===== src/rtl/tt_pkg.sv =====
// Shared constants and state encoding for the truth-table sweep/capture block.
package tt_pkg;

    localparam int N_IN   = 7;
    localparam int TT_W   = 1 << N_IN;
    localparam int ONES_W = 8;

    typedef enum logic [1:0] {
        IDLE,
        SWEEP,
        EVAL,
        DONE
    } state_e;

endpackage


===== src/rtl/tt_props.sv =====
// Combinational structural properties of a captured truth table.
module tt_props
    import tt_pkg::*;
#(
    parameter int TT_W = tt_pkg::TT_W
) (
    input  logic [TT_W-1:0] tt,
    output logic            is_const,
    output logic            self_dual
);

    // Self-dual means f(~x) == ~f(x); index TT_W-1-i is the bitwise complement of i.
    always_comb begin
        is_const  = (tt == '0) || (tt == '1);
        self_dual = 1'b1;
        for (int i = 0; i < TT_W / 2; i++) begin
            if (tt[i] == tt[TT_W-1-i]) begin
                self_dual = 1'b0;
            end
        end
    end

endmodule


===== src/rtl/tt_sweep_capture.sv =====
// Drives every input vector of an external 7-input function, captures its truth
// table, and reports the number of ones plus constant / self-dual flags.
module tt_sweep_capture
    import tt_pkg::*;
#(
    parameter int N_IN = tt_pkg::N_IN,
    parameter int TT_W = tt_pkg::TT_W
) (
    input  logic              clk,
    input  logic              rst,
    input  logic              start,
    input  logic              f_in,
    output logic [N_IN-1:0]   x,
    output logic              busy,
    output logic              done,
    output logic [TT_W-1:0]   tt,
    output logic [ONES_W-1:0] ones,
    output logic              is_const,
    output logic              self_dual
);

    state_e              state_q, state_d;
    logic [N_IN-1:0]     idx_q, idx_d;
    logic [N_IN-1:0]     x_q, x_d;
    logic                busy_q, busy_d;
    logic                done_q, done_d;
    logic [TT_W-1:0]     tt_q, tt_d;
    logic [ONES_W-1:0]   ones_q, ones_d;
    logic                is_const_q, is_const_d;
    logic                self_dual_q, self_dual_d;
    logic                props_const;
    logic                props_self_dual;

    tt_props #(
        .TT_W (TT_W)
    ) u_tt_props (
        .tt        (tt_q),
        .is_const  (props_const),
        .self_dual (props_self_dual)
    );

    always_comb begin
        // NOTE: every variable gets its hold value first so no path through the case infers a latch.
        state_d     = state_q;
        idx_d       = idx_q;
        x_d         = x_q;
        busy_d      = busy_q;
        done_d      = 1'b0;
        tt_d        = tt_q;
        ones_d      = ones_q;
        is_const_d  = is_const_q;
        self_dual_d = self_dual_q;

        case (state_q)
            IDLE: begin
                if (start) begin
                    state_d = SWEEP;
                    idx_d   = '0;
                    x_d     = '0;
                    tt_d    = '0;
                    ones_d  = '0;
                    busy_d  = 1'b1;
                end
            end
            SWEEP: begin
                // x has equalled idx for a full cycle, so f_in has settled.
                tt_d[idx_q] = f_in;
                ones_d      = ones_q + {{(ONES_W-1){1'b0}}, f_in};
                if (idx_q == '1) begin
                    state_d = EVAL;
                    idx_d   = '0;
                    x_d     = '0;
                end else begin
                    idx_d = idx_q + 1'b1;
                    x_d   = idx_q + 1'b1;
                end
            end
            EVAL: begin
                is_const_d  = props_const;
                self_dual_d = props_self_dual;
                state_d     = DONE;
                done_d      = 1'b1;
                busy_d      = 1'b0;
            end
            DONE: begin
                state_d = IDLE;
            end
            default: begin
                state_d = IDLE;
            end
        endcase
    end

    // NOTE: state updates use non-blocking assignments so all flops sample the same pre-edge values.
    always_ff @(posedge clk) begin
        // NOTE: the truth table is a plain register, not a memory, so it is cleared on reset with everything else.
        if (rst) begin
            state_q     <= IDLE;
            idx_q       <= '0;
            x_q         <= '0;
            busy_q      <= 1'b0;
            done_q      <= 1'b0;
            tt_q        <= '0;
            ones_q      <= '0;
            is_const_q  <= 1'b0;
            self_dual_q <= 1'b0;
        end else begin
            state_q     <= state_d;
            idx_q       <= idx_d;
            x_q         <= x_d;
            busy_q      <= busy_d;
            done_q      <= done_d;
            tt_q        <= tt_d;
            ones_q      <= ones_d;
            is_const_q  <= is_const_d;
            self_dual_q <= self_dual_d;
        end
    end

    assign x         = x_q;
    assign busy      = busy_q;
    assign done      = done_q;
    assign tt        = tt_q;
    assign ones      = ones_q;
    assign is_const  = is_const_q;
    assign self_dual = self_dual_q;

endmodule


===== config.mk =====
export PLATFORM = asap7
export DESIGN_NAME = tt_sweep_capture
export DESIGN_NICKNAME = d
export VERILOG_FILES = /design/src/rtl/tt_pkg.sv /design/src/rtl/tt_props.sv /design/src/rtl/tt_sweep_capture.sv
export SDC_FILE = /design/constraint.sdc
export NUM_CORES = 1
export LEC_CHECK = 0
export ABC_CLOCK_PERIOD_IN_PS = 881
export BUFFER_PORTS_ARGS = -buffer_cell BUFx4_ASAP7_75t_R
export CORE_UTILIZATION = 63
export CORNER = TC
export DETAILED_ROUTE_END_ITERATION = 16
export HOLD_SLACK_MARGIN = 15.0
export PLACE_DENSITY = 0.85
export SETUP_SLACK_MARGIN = 15.0
export SYNTH_ARGS = -nofsm -noshare
export SYNTH_HDL_FRONTEND = slang
export SYNTH_SLANG_ARGS = --single-unit

===== constraint.sdc =====
# times in ps, capacitances in fF
create_clock -name clk -period 881 [get_ports clk]
set_input_delay 88.1 -clock clk [delete_from_list [all_inputs] [get_ports clk]]
set_output_delay 88.1 -clock clk [all_outputs]
set_load 2 [all_outputs]

==> metrics.txt, run 1 <==
Ys Warns 1; first-pass GRT wire length 5870 um; DRT antenna net count 0; Syn Inst Count 1,193; classification of the worst setup path reg -> reg; Top-Level Pins 151; Cell Count Post-Placement 1,375; ys flop type DFFHQNx1; Reg clk slew, reported paths 17 ps; final setup violation count 0; Synth Register Bits 149; residual DRC count 0; Fmax 1.92 GHz; post-synth top area share 31.8%; Worst slew margin 13.2%; core box area 214 um^2; PortBufs 150; M4 wire length 678 um; share of layout cells above drive strength 1 25.3%; Die Wd 16.7 um; post-CTS setup buffers 0; mean area per synthesized cell 0.114 um^2; WL M2 1270 um; post-layout util 72.3%; Net Count, Synth 1,197; Post-synth top cells 267 x AO21x1, 149 x DFFHQNx1, 148 x INVx1; post-synthesis simple-gate area fraction 22.2%; 1st-iter DRT viols 433; Worst Tran Pin Value 278 ps; area of the mapped netlist 137 um^2; Remaining Overflow, GRT 0; Post-CTS Hold Buffers 0; DIE AREA 280 um^2; final HPWL from detailed placement 2810 um; CTS tree built; largest family of logic cells by synthesized area compound AO/OA/AOI/OAI gates; largest net degree at the start of global routing 100; area post-placement 149 um^2; hold slack 36.5 ps; asr flop ratio synth 0%; Die H 16.7 um; Final Max Slew Viols 0; Hold WC Path Type in -> reg; total track usage 16.6%; count leader, synth AO21x1; top post-synthesis cells by area DFFHQNx1 32%, AO21x1 17%, OA21x2 6.0%; CP startpoint kind flop; P per Cell Area 2990 nW/um^2; post-route design area 155 um^2; setup tns final 0 ps; CP Max Fanout 97; DR WL M3 1890 um; LEAKAGE 166 nW; worst clock skew 5.73 ps; Max clock buf depth 2; Worst-Skew Late Latency 86 ps; routability cong. 0.626; worst-path cell chain INVx3, OA21x2, BUFx3, AO221x1, INVx1; Starting Density 63.8%; top cell type by total area after synthesis DFFHQNx1; MaxCap Viol Count 0; FP Rows 54; Arrival @ worst endpoint 601 ps; Final period util 59.2%; adder and majority gate portion of the synthesized area 0%; Crit. End Element flop; sequential-to-total area share from yosys stat 31.8%; Data required, critical path 960 ps; min Tclk post-route 522 ps; drt first pass iters 6; Final #Nets 1,290; CTS H-tree lvls 4; diode count 0; root buf cell BUFx4; Fin. Hold Viols 0; compound-cell area share of the yosys netlist 32.8%; RSZ-0062 raised after global routing no; WL/cell 2.81 um; status finished clean; Max stage delay on crit path 134 ps; DRT Wirelength 3960 um; Post-Layout Cell Count 1,406; Top delay family on crit path buffers and inverters; Crit-path slowest cell DFFHQNx3; Vias 12,060; vias in the first global route 10,406; CP bufs+invs 3; routed vias/inst 8.58; Distinct cells, synth 29; Area Overhead vs Synth 13.4%; Peak VDD IR 1540 uV; CTS Buf Count 17; Sink Count 149; fraction of synthesized cell area in xor and xnor cells 3.84%; post-cts resize count 0
power breakdown:
group,total (mW),switching [mW],internal [mW],leakage [nW]
Sequential,0.208,0.00517,0.202,32.7
Combinational,0.0572,0.0343,0.0228,125
Clock,0.199,0.0894,0.109,7.82
Total,0.463,0.129,0.334,166
metal layers:
layer	vias up	part of all wire [%]	track usage (%)
M1	4292	-	-
M2	6302	32	39.0
M3	1316	48	32.7
M4	140	17	5.49
M5	10	2.7	3.75
M6	0	0.23	0
M7	-	0	0
placed cells by master (no fill, tap or decap):
master	instances
AND4x1	24
NOR3x1	1
XNOR2x1	8
BUFx24	2
AO22x1	24
XOR2x2	2
BUFx10	16
AOI211x1	3
INVx3	9
OAI22x1	1
BUFx5	1
INVx6	3
OR4x1	38
AO221x1	5
INVx5	4
NOR2x1	81
BUFx4	150
NAND2x1	73
DFFHQNx3	1
AND2x2	29
XNOR2x2	22
AO22x2	1
BUFx3	2
DFFHQNx1	148
OAI21x1	5
AOI21x1	65
AND5x1	13
AND3x1	24
INVx2	3
BUFx6f	1
OA211x2	3
INVx1	148
OR3x1	22
OA21x2	80
OR5x1	19
AO21x1	267
state kept, by name (all words and copies together) (netlist names):
| register | flops |
|---|---|
| x | 7 |
| tt | 128 |
| state_q | 2 |
| done | 1 |
| busy | 1 |
| ones | 8 |
| is_const | 1 |
| self_dual | 1 |
per-stage QoR:
stage / power, mW / setup WS [ps]
floorplan: 0.267 / 590
CTS: 0.461 / 383
finish: 0.463 / 359
detailed placement: 0.270 / 389
global route: 0.469 / 353
global placement: 0.270 / 393
path summary, 6_finish.rpt:
kind / to / start / cells after the start / slack [ps]
worst min register to register: self_dual$_SDFFE_PP0P_ / self_dual$_SDFFE_PP0P_ / 1 / 53
worst max-delay path: x[6]$_SDFFE_PP0P_ / state_q[0]$_SDFFE_PP0P_ / 5 / 359
worst max register to register: x[6]$_SDFFE_PP0P_ / state_q[0]$_SDFFE_PP0P_ / 5 / 359
worst min-delay path: busy$_SDFFE_PP0P_ / start / 3 / 36
logic make-up (layout without fill, tap and decap cells):
group / after synthesis / count (layout)
xor+xnor: 32 / 32
buf+inv: 234 / 339
simple gates: 324 / 324
compound gates: 454 / 454
flops: 149 / 149
layout make-up:
type,instances,area [um^2]
clock buffer,19,4.24
clock inverter,12,1.12
fill,1136,59.3
inverter,155,6.94
multi-input combinational,810,80.2
sequential,149,43.5
tap,108,3.15
timing repair buffer,153,15.6
worst min-delay path: stages:
cell	delay, ps
BUFx4	24
NAND2x1	14
AOI21x1	10
Note: power is estimated with default switching activity, not from simulation.
==> inputs of run 2 (changes only) <==
ABC_AREA = 1   (was unset)
ABC_CLOCK_PERIOD_IN_PS = 520   (was 881)
CORE_UTILIZATION = 60   (was 63)
PLACE_DENSITY = 0.81   (was 0.85)
clock period = 520 ps   (was 881 ps; I/O delays follow)
==> metrics.txt, run 2 <==
setup tns final 0 ps (unchanged); sequential-to-total area share from yosys stat 28.2% (was 31.8%); Worst slew margin 26.1% (was 13.2%); CP Capture Point tt[33]$_SDFFE_PP0P_ (was x[6]$_SDFFE_PP0P_); Starting Density 60.6% (was 63.8%); Data required, critical path 584 ps (was 960 ps); Multi-input gate area 96.2 um^2 (was 80.2 um^2); Die H 18.0 um (was 16.7 um); worst clock skew 6.74 ps (was 5.73 ps); Fill cells 1,434 (was 1,136); top cell type by total area after synthesis DFFHQNx1 (unchanged); MaxCap Viol Count 0 (unchanged); r2r setup slk 138 ps (was 359 ps); top post-synthesis cells by area DFFHQNx1 28%, AO21x1 15%, AOI21x1 9.8% (was DFFHQNx1 32%, AO21x1 17%, OA21x2 6.0%); post-synth top area share 28.2% (was 31.8%); Remaining Overflow, GRT 0 (unchanged); Worst Tran Pin Value 237 ps (was 278 ps); Top-Level Pins 151 (unchanged); min Tclk post-route 382 ps (was 522 ps); final HPWL from detailed placement 2940 um (was 2810 um); worst reg2reg endpoint tt[33]$_SDFFE_PP0P_ (was x[6]$_SDFFE_PP0P_); Post-synth top cells 266 x AO21x1, 165 x NAND2x1, 161 x NOR2x1 (was 267 x AO21x1, 149 x DFFHQNx1, 148 x INVx1); share of layout cells above drive strength 1 19.2% (was 25.3%); DIE AREA 325 um^2 (was 280 um^2); Final period util 73.5% (was 59.2%); worst slack, placed 162 ps (was 389 ps); Final #Nets 1,502 (was 1,290); routed vias/inst 8.00 (was 8.58); Final Max Slew Viols 0 (unchanged); 1st-iter DRT viols 345 (was 433); Fin. Hold Viols 0 (unchanged); total track usage 15.7% (was 16.6%); diode count 0 (unchanged); CTS tree built (unchanged); vias in the first global route 11,539 (was 10,406); Vias 13,037 (was 12,060); ys flop type DFFHQNx1 (unchanged); CP Max Fanout 61 (was 97); classification of the worst setup path reg -> reg (unchanged); Reg clk slew, reported paths 18 ps (was 17 ps); area of the mapped netlist 154 um^2 (was 137 um^2); count leader, synth AO21x1 (unchanged); status finished clean (unchanged); Net Count, Synth 1,403 (was 1,197); first-pass GRT wire length 6400 um (was 5870 um); post-layout util 68.5% (was 72.3%); FP Rows 59 (was 54); asr flop ratio synth 0% (unchanged); DRT antenna net count 0 (unchanged); commonest cells after routing, fill and taps aside 266 x AO21x1, 165 x NAND2x1, 161 x NOR2x1 (was 267 x AO21x1, 150 x BUFx4, 148 x INVx1, 148 x DFFHQNx1, 81 x NOR2x1); Worst-Skew Late Latency 87 ps (was 86 ps); max reg flops 128 (unchanged); Syn Inst Count 1,399 (was 1,193); Hold WC Path Type in -> reg (unchanged); largest net degree at the start of global routing 133 (was 100); residual DRC count 0 (unchanged); CP startpoint kind flop (unchanged); Area Overhead vs Synth 13.1% (was 13.4%); drt first pass iters 4 (was 6); Max clock buf depth 2 (unchanged); WL/cell 2.66 um (was 2.81 um); leading cell type in the layout, fill and taps excluded AO21x1 (unchanged); mean area per synthesized cell 0.110 um^2 (was 0.114 um^2); flip-flop and latch area 43.5 um^2 (unchanged); CTS H-tree lvls 4 (unchanged); R2R depth 6 (was 5); Setup WS post-layout 138 ps (was 359 ps); Crit. End Element flop (unchanged); Fmax 2.62 GHz (was 1.92 GHz); DRT Wirelength 4330 um (was 3960 um); P per Cell Area 5180 nW/um^2 (was 2990 nW/um^2); Ys Warns 1 (unchanged); post-cts resize count 0 (unchanged); Crit. Startpoint state_q[0]$_SDFFE_PP0P_ (unchanged); RSZ-0062 raised after global routing no (unchanged); r2r startpoint state_q[0]$_SDFFE_PP0P_ (unchanged); Die Wd 18.0 um (was 16.7 um); core box area 255 um^2 (was 214 um^2); root buf cell BUFx4 (unchanged); routability cong. 0.581 (was 0.626); LEAKAGE 174 nW (was 166 nW); Sink Count 149 (unchanged); Synth Register Bits 149 (unchanged); Distinct cells, synth 33 (was 29); final setup violation count 0 (unchanged); Peak VDD IR 2370 uV (was 1540 uV); Arrival @ worst endpoint 446 ps (was 601 ps); CTS Buf Count 17 (unchanged); PortBufs 150 (unchanged)
run 2: how the worst min path moves through the flow:
stage	from	end	slack, ps	cells past startpoint
after floorplan	self_dual$_SDFFE_PP0P_	self_dual$_SDFFE_PP0P_	63	2
after global placement	is_const$_SDFFE_PP0P_	is_const$_SDFFE_PP0P_	65	2
after detailed placement	is_const$_SDFFE_PP0P_	is_const$_SDFFE_PP0P_	67	2
after CTS	rst	ones[7]$_SDFFE_PP0P_	21	2
after global routing	rst	ones[7]$_SDFFE_PP0P_	18	2
final	rst	ones[7]$_SDFFE_PP0P_	10	2
run 2: power breakdown:
group / switching (mW) / internal, mW / total [mW] / leakage (nW)
clock network: 0.146 / 0.246 / 0.392 / 9.58
logic: 0.102 / 0.0598 / 0.162 / 132
registers: 0.00405 / 0.345 / 0.349 / 32.7
total: 0.252 / 0.650 / 0.902 / 174
run 2: metal layers:
layer  up-vias  wire, um  share of wire [%]  GRT usage, %
M1        4809         -                  -             -
M2        6813      1410                 33          36.0
M3        1252      2140                 49          32.9
M4         161       636                 15          3.97
M5           2       137                3.2          3.54
M6           0         3              0.069             0
M7           -         0                  0             0
run 2: cell families after synthesis:
logic type	count (synthesis)	share of synthesized area, %
xor+xnor	25	2.60
flops	149	28.2
simple gates	511	29.9
compound gates	453	29.8
buf+inv	261	9.44
run 2: worst max-delay path, stage by stage, from the launching register on:
cell	delay [ps]
DFFHQNx3	69
INVx3	16
OAI21x1	57
INVx3	74
BUFx6f	56
AO21x1	41
AOI21x1	13
run 2: cell type report:
cell class / count / share of cell area, %
Timing Repair Buffer: 161 / 9.43
Multi-Input combinational cell: 989 / 55.2
Sequential cell: 149 / 24.9
Clock buffer: 27 / 3.41
Tap cell: 118 / 1.97
Clock inverter: 5 / 0.268
Inverter: 180 / 4.80
run 2: what timing repair did:
| action | CTS | global route |
|---|---|---|
| setup endpoints to repair | 0 | 0 |
| setup buffers | 0 | 0 |
| hold buffers | 2 | 0 |
| hold endpoints to repair | 2 | 0 |
run 2: stage by stage:
step                hold WS [ps]  total power [mW]  std cells  instance area [um^2]
floorplan                   62.6             0.505       1399                   154
global placement            65.4             0.516       1595                   168
detailed placement          67.0             0.517       1595                   168
CTS                         21.2             0.894       1629                   174
global route                17.6             0.913       1629                   174
finish                      9.98             0.902       1629                   174
==> inputs of run 3 (changes only) <==
ABC_AREA = 0   (was 1)
ABC_CLOCK_PERIOD_IN_PS = 368   (was 520)
CORE_UTILIZATION = 59   (was 60)
PLACE_DENSITY = 0.8   (was 0.81)
clock period = 368 ps   (was 520 ps; I/O delays follow)
==> metrics.txt, run 3 (same netlist as run 1, synthesis figures left out) <==
status finished, violations left (was finished clean); failing checks slew limit; Fill cells 1,248 (was 1,434); CTS Buf Count 17 (unchanged); Top delay family on crit path compound AO/OA/AOI/OAI gates (was buffers and inverters); largest net degree at the start of global routing 135 (was 133); CTS tree built (unchanged); post-cts resize count 0 (unchanged); max reg flops 128 (unchanged); worst-path cell chain BUFx6f, AO21x1, AO21x1, OA21x2, NOR2x1 (was INVx3, OAI21x1, INVx3, BUFx6f, AO21x1, AOI21x1); DRT antenna net count 0 (unchanged); RSZ-0062 raised after global routing no (unchanged); Final #Nets 1,314 (was 1,502); FP Rows 56 (was 59); DR WL M3 1940 um (was 2140 um); DRT Wirelength 4190 um (was 4330 um); Top-Level Pins 151 (unchanged); drt first pass iters 4 (unchanged); setup tns final 0 ps (unchanged); post-layout util 69.5% (was 68.5%); M4 wire length 744 um (was 636 um); CTS H-tree lvls 4 (unchanged); Reg clk slew, reported paths 17 ps (was 18 ps); min Tclk post-route 339 ps (was 382 ps); MaxCap Viol Count 0 (unchanged); Peak VDD IR 3110 uV (was 2370 uV); leading cell type in the layout, fill and taps excluded AO21x1 (unchanged); CP startpoint kind flop (unchanged); PortBufs 150 (unchanged); root buf cell BUFx4 (unchanged); Max stage delay on crit path 75 ps (was 74 ps); classification of the worst setup path reg -> reg (unchanged); first-pass GRT wire length 6150 um (was 6400 um); Crit. End Element flop (unchanged); Fin. Hold Viols 0 (unchanged); worst slack, placed 57.9 ps (was 162 ps); Most common cell on crit path AO21x1 (was INVx3); residual DRC count 0 (unchanged); Vias 12,178 (was 13,037); Starting Density 59.5% (was 60.6%); DIE AREA 296 um^2 (was 325 um^2); WL M2 1380 um (was 1410 um); worst clock skew 6.18 ps (was 6.74 ps); Die Wd 17.2 um (was 18.0 um); Final period util 92.1% (was 73.5%); Remaining Overflow, GRT 0 (unchanged); Fmax 2.95 GHz (was 2.62 GHz); Area Overhead vs Synth 16.7% (was 13.1%); Die H 17.2 um (was 18.0 um); diode count 0 (unchanged); routed vias/inst 8.49 (was 8.00); vias in the first global route 10,501 (was 11,539); WL/cell 2.92 um (was 2.66 um); Final Max Slew Viols 29 (was 0); total track usage 16.6% (was 15.7%); Worst-Skew Late Latency 86 ps (was 87 ps); CP Max Fanout 134 (was 61); Crit-path slowest cell DFFHQNx3 (was INVx3); LEAKAGE 174 nW (about the same); Sink Count 149 (unchanged); 1st-iter DRT viols 374 (was 345); final HPWL from detailed placement 2980 um (was 2940 um); core box area 229 um^2 (was 255 um^2); r2r setup slk 29 ps (was 138 ps); routability cong. 0.649 (was 0.581); post-CTS setup buffers 0 (unchanged); Setup WS post-layout 29.1 ps (was 138 ps); flip-flop and latch area 43.5 um^2 (unchanged); commonest cells after routing, fill and taps aside 267 x AO21x1, 150 x BUFx4, 148 x INVx1, 148 x DFFHQNx1, 81 x NOR2x1 (was 266 x AO21x1, 165 x NAND2x1, 161 x NOR2x1); Max clock buf depth 2 (unchanged); Hold WC Path Type in -> reg (unchanged); Worst slew margin -2.71% (was 26.1%); Worst Tran Pin Value 329 ps (was 237 ps); Multi-input gate area 80.2 um^2 (was 96.2 um^2); P per Cell Area 7650 nW/um^2 (was 5180 nW/um^2); Arrival @ worst endpoint 408 ps (was 446 ps); Data required, critical path 437 ps (was 584 ps); CP bufs+invs 1 (was 3); share of layout cells above drive strength 1 26.7% (was 19.2%); final setup violation count 0 (unchanged)
==> run 3: path summary, 6_finish.rpt <==
path | from | to | depth (start not counted)
min | f_in | ones[1]$_SDFFE_PP0P_ | 5
max | state_q[0]$_SDFFE_PP0P_ | tt[118]$_SDFFE_PP0P_ | 5
max reg2reg | state_q[0]$_SDFFE_PP0P_ | tt[118]$_SDFFE_PP0P_ | 5
min reg2reg | busy$_SDFFE_PP0P_ | busy$_SDFFE_PP0P_ | 1
==> run 3: metrics by stage <==
step / power (mW) / cell area (um^2) / std cells / hold slack (ps)
5_1_grt: 1.23 / 159 / 1434 / 17.6
3_3_place_gp: 0.653 / 151 / 1395 / 53.7
2_1_floorplan: 0.639 / 137 / 1193 / 46.5
4_1_cts: 1.21 / 158 / 1430 / 18.5
6_report: 1.22 / 159 / 1434 / 19.4
3_5_place_dp: 0.653 / 151 / 1395 / 55.2
==> run 3: worst register-to-register path: cells and delay by family (launching register included) <==
family / cells / stage delay, ps
compound gates: 3 / 194
flops: 1 / 75
buf+inv: 1 / 43
simple gates: 1 / 10
==> run 3: final cells by class <==
type | count | share of cell area, %
Sequential cell | 149 | 27.3
Timing Repair Buffer | 177 | 11.8
Inverter | 155 | 4.36
Multi-Input combinational cell | 810 | 50.4
Clock buffer | 26 | 3.92
Clock inverter | 5 | 0.265
Tap cell | 112 | 2.05
==> run 3: power by group <==
part	internal, mW	switching [mW]	total [mW]
registers	0.485	0.00460	0.490
logic	0.0669	0.0923	0.159
clock network	0.368	0.202	0.570
==> run 3: repair_timing <==
action	CTS	global route
hold endpoints to repair	4	21
hold buffers	4	2
setup endpoints to repair	0	0
==> run 3: per-layer routing <==
| layer | global-route usage, % | share of wire, % | up-vias |
|---|---|---|---|
| M7 | 0 | 0 | - |
| M6 | 0 | 0 | 0 |
| M5 | 3.80 | 3.0 | 0 |
| M4 | 5.78 | 18 | 173 |
| M3 | 31.7 | 46 | 1368 |
| M2 | 39.9 | 33 | 6296 |
| M1 | - | - | 4341 |
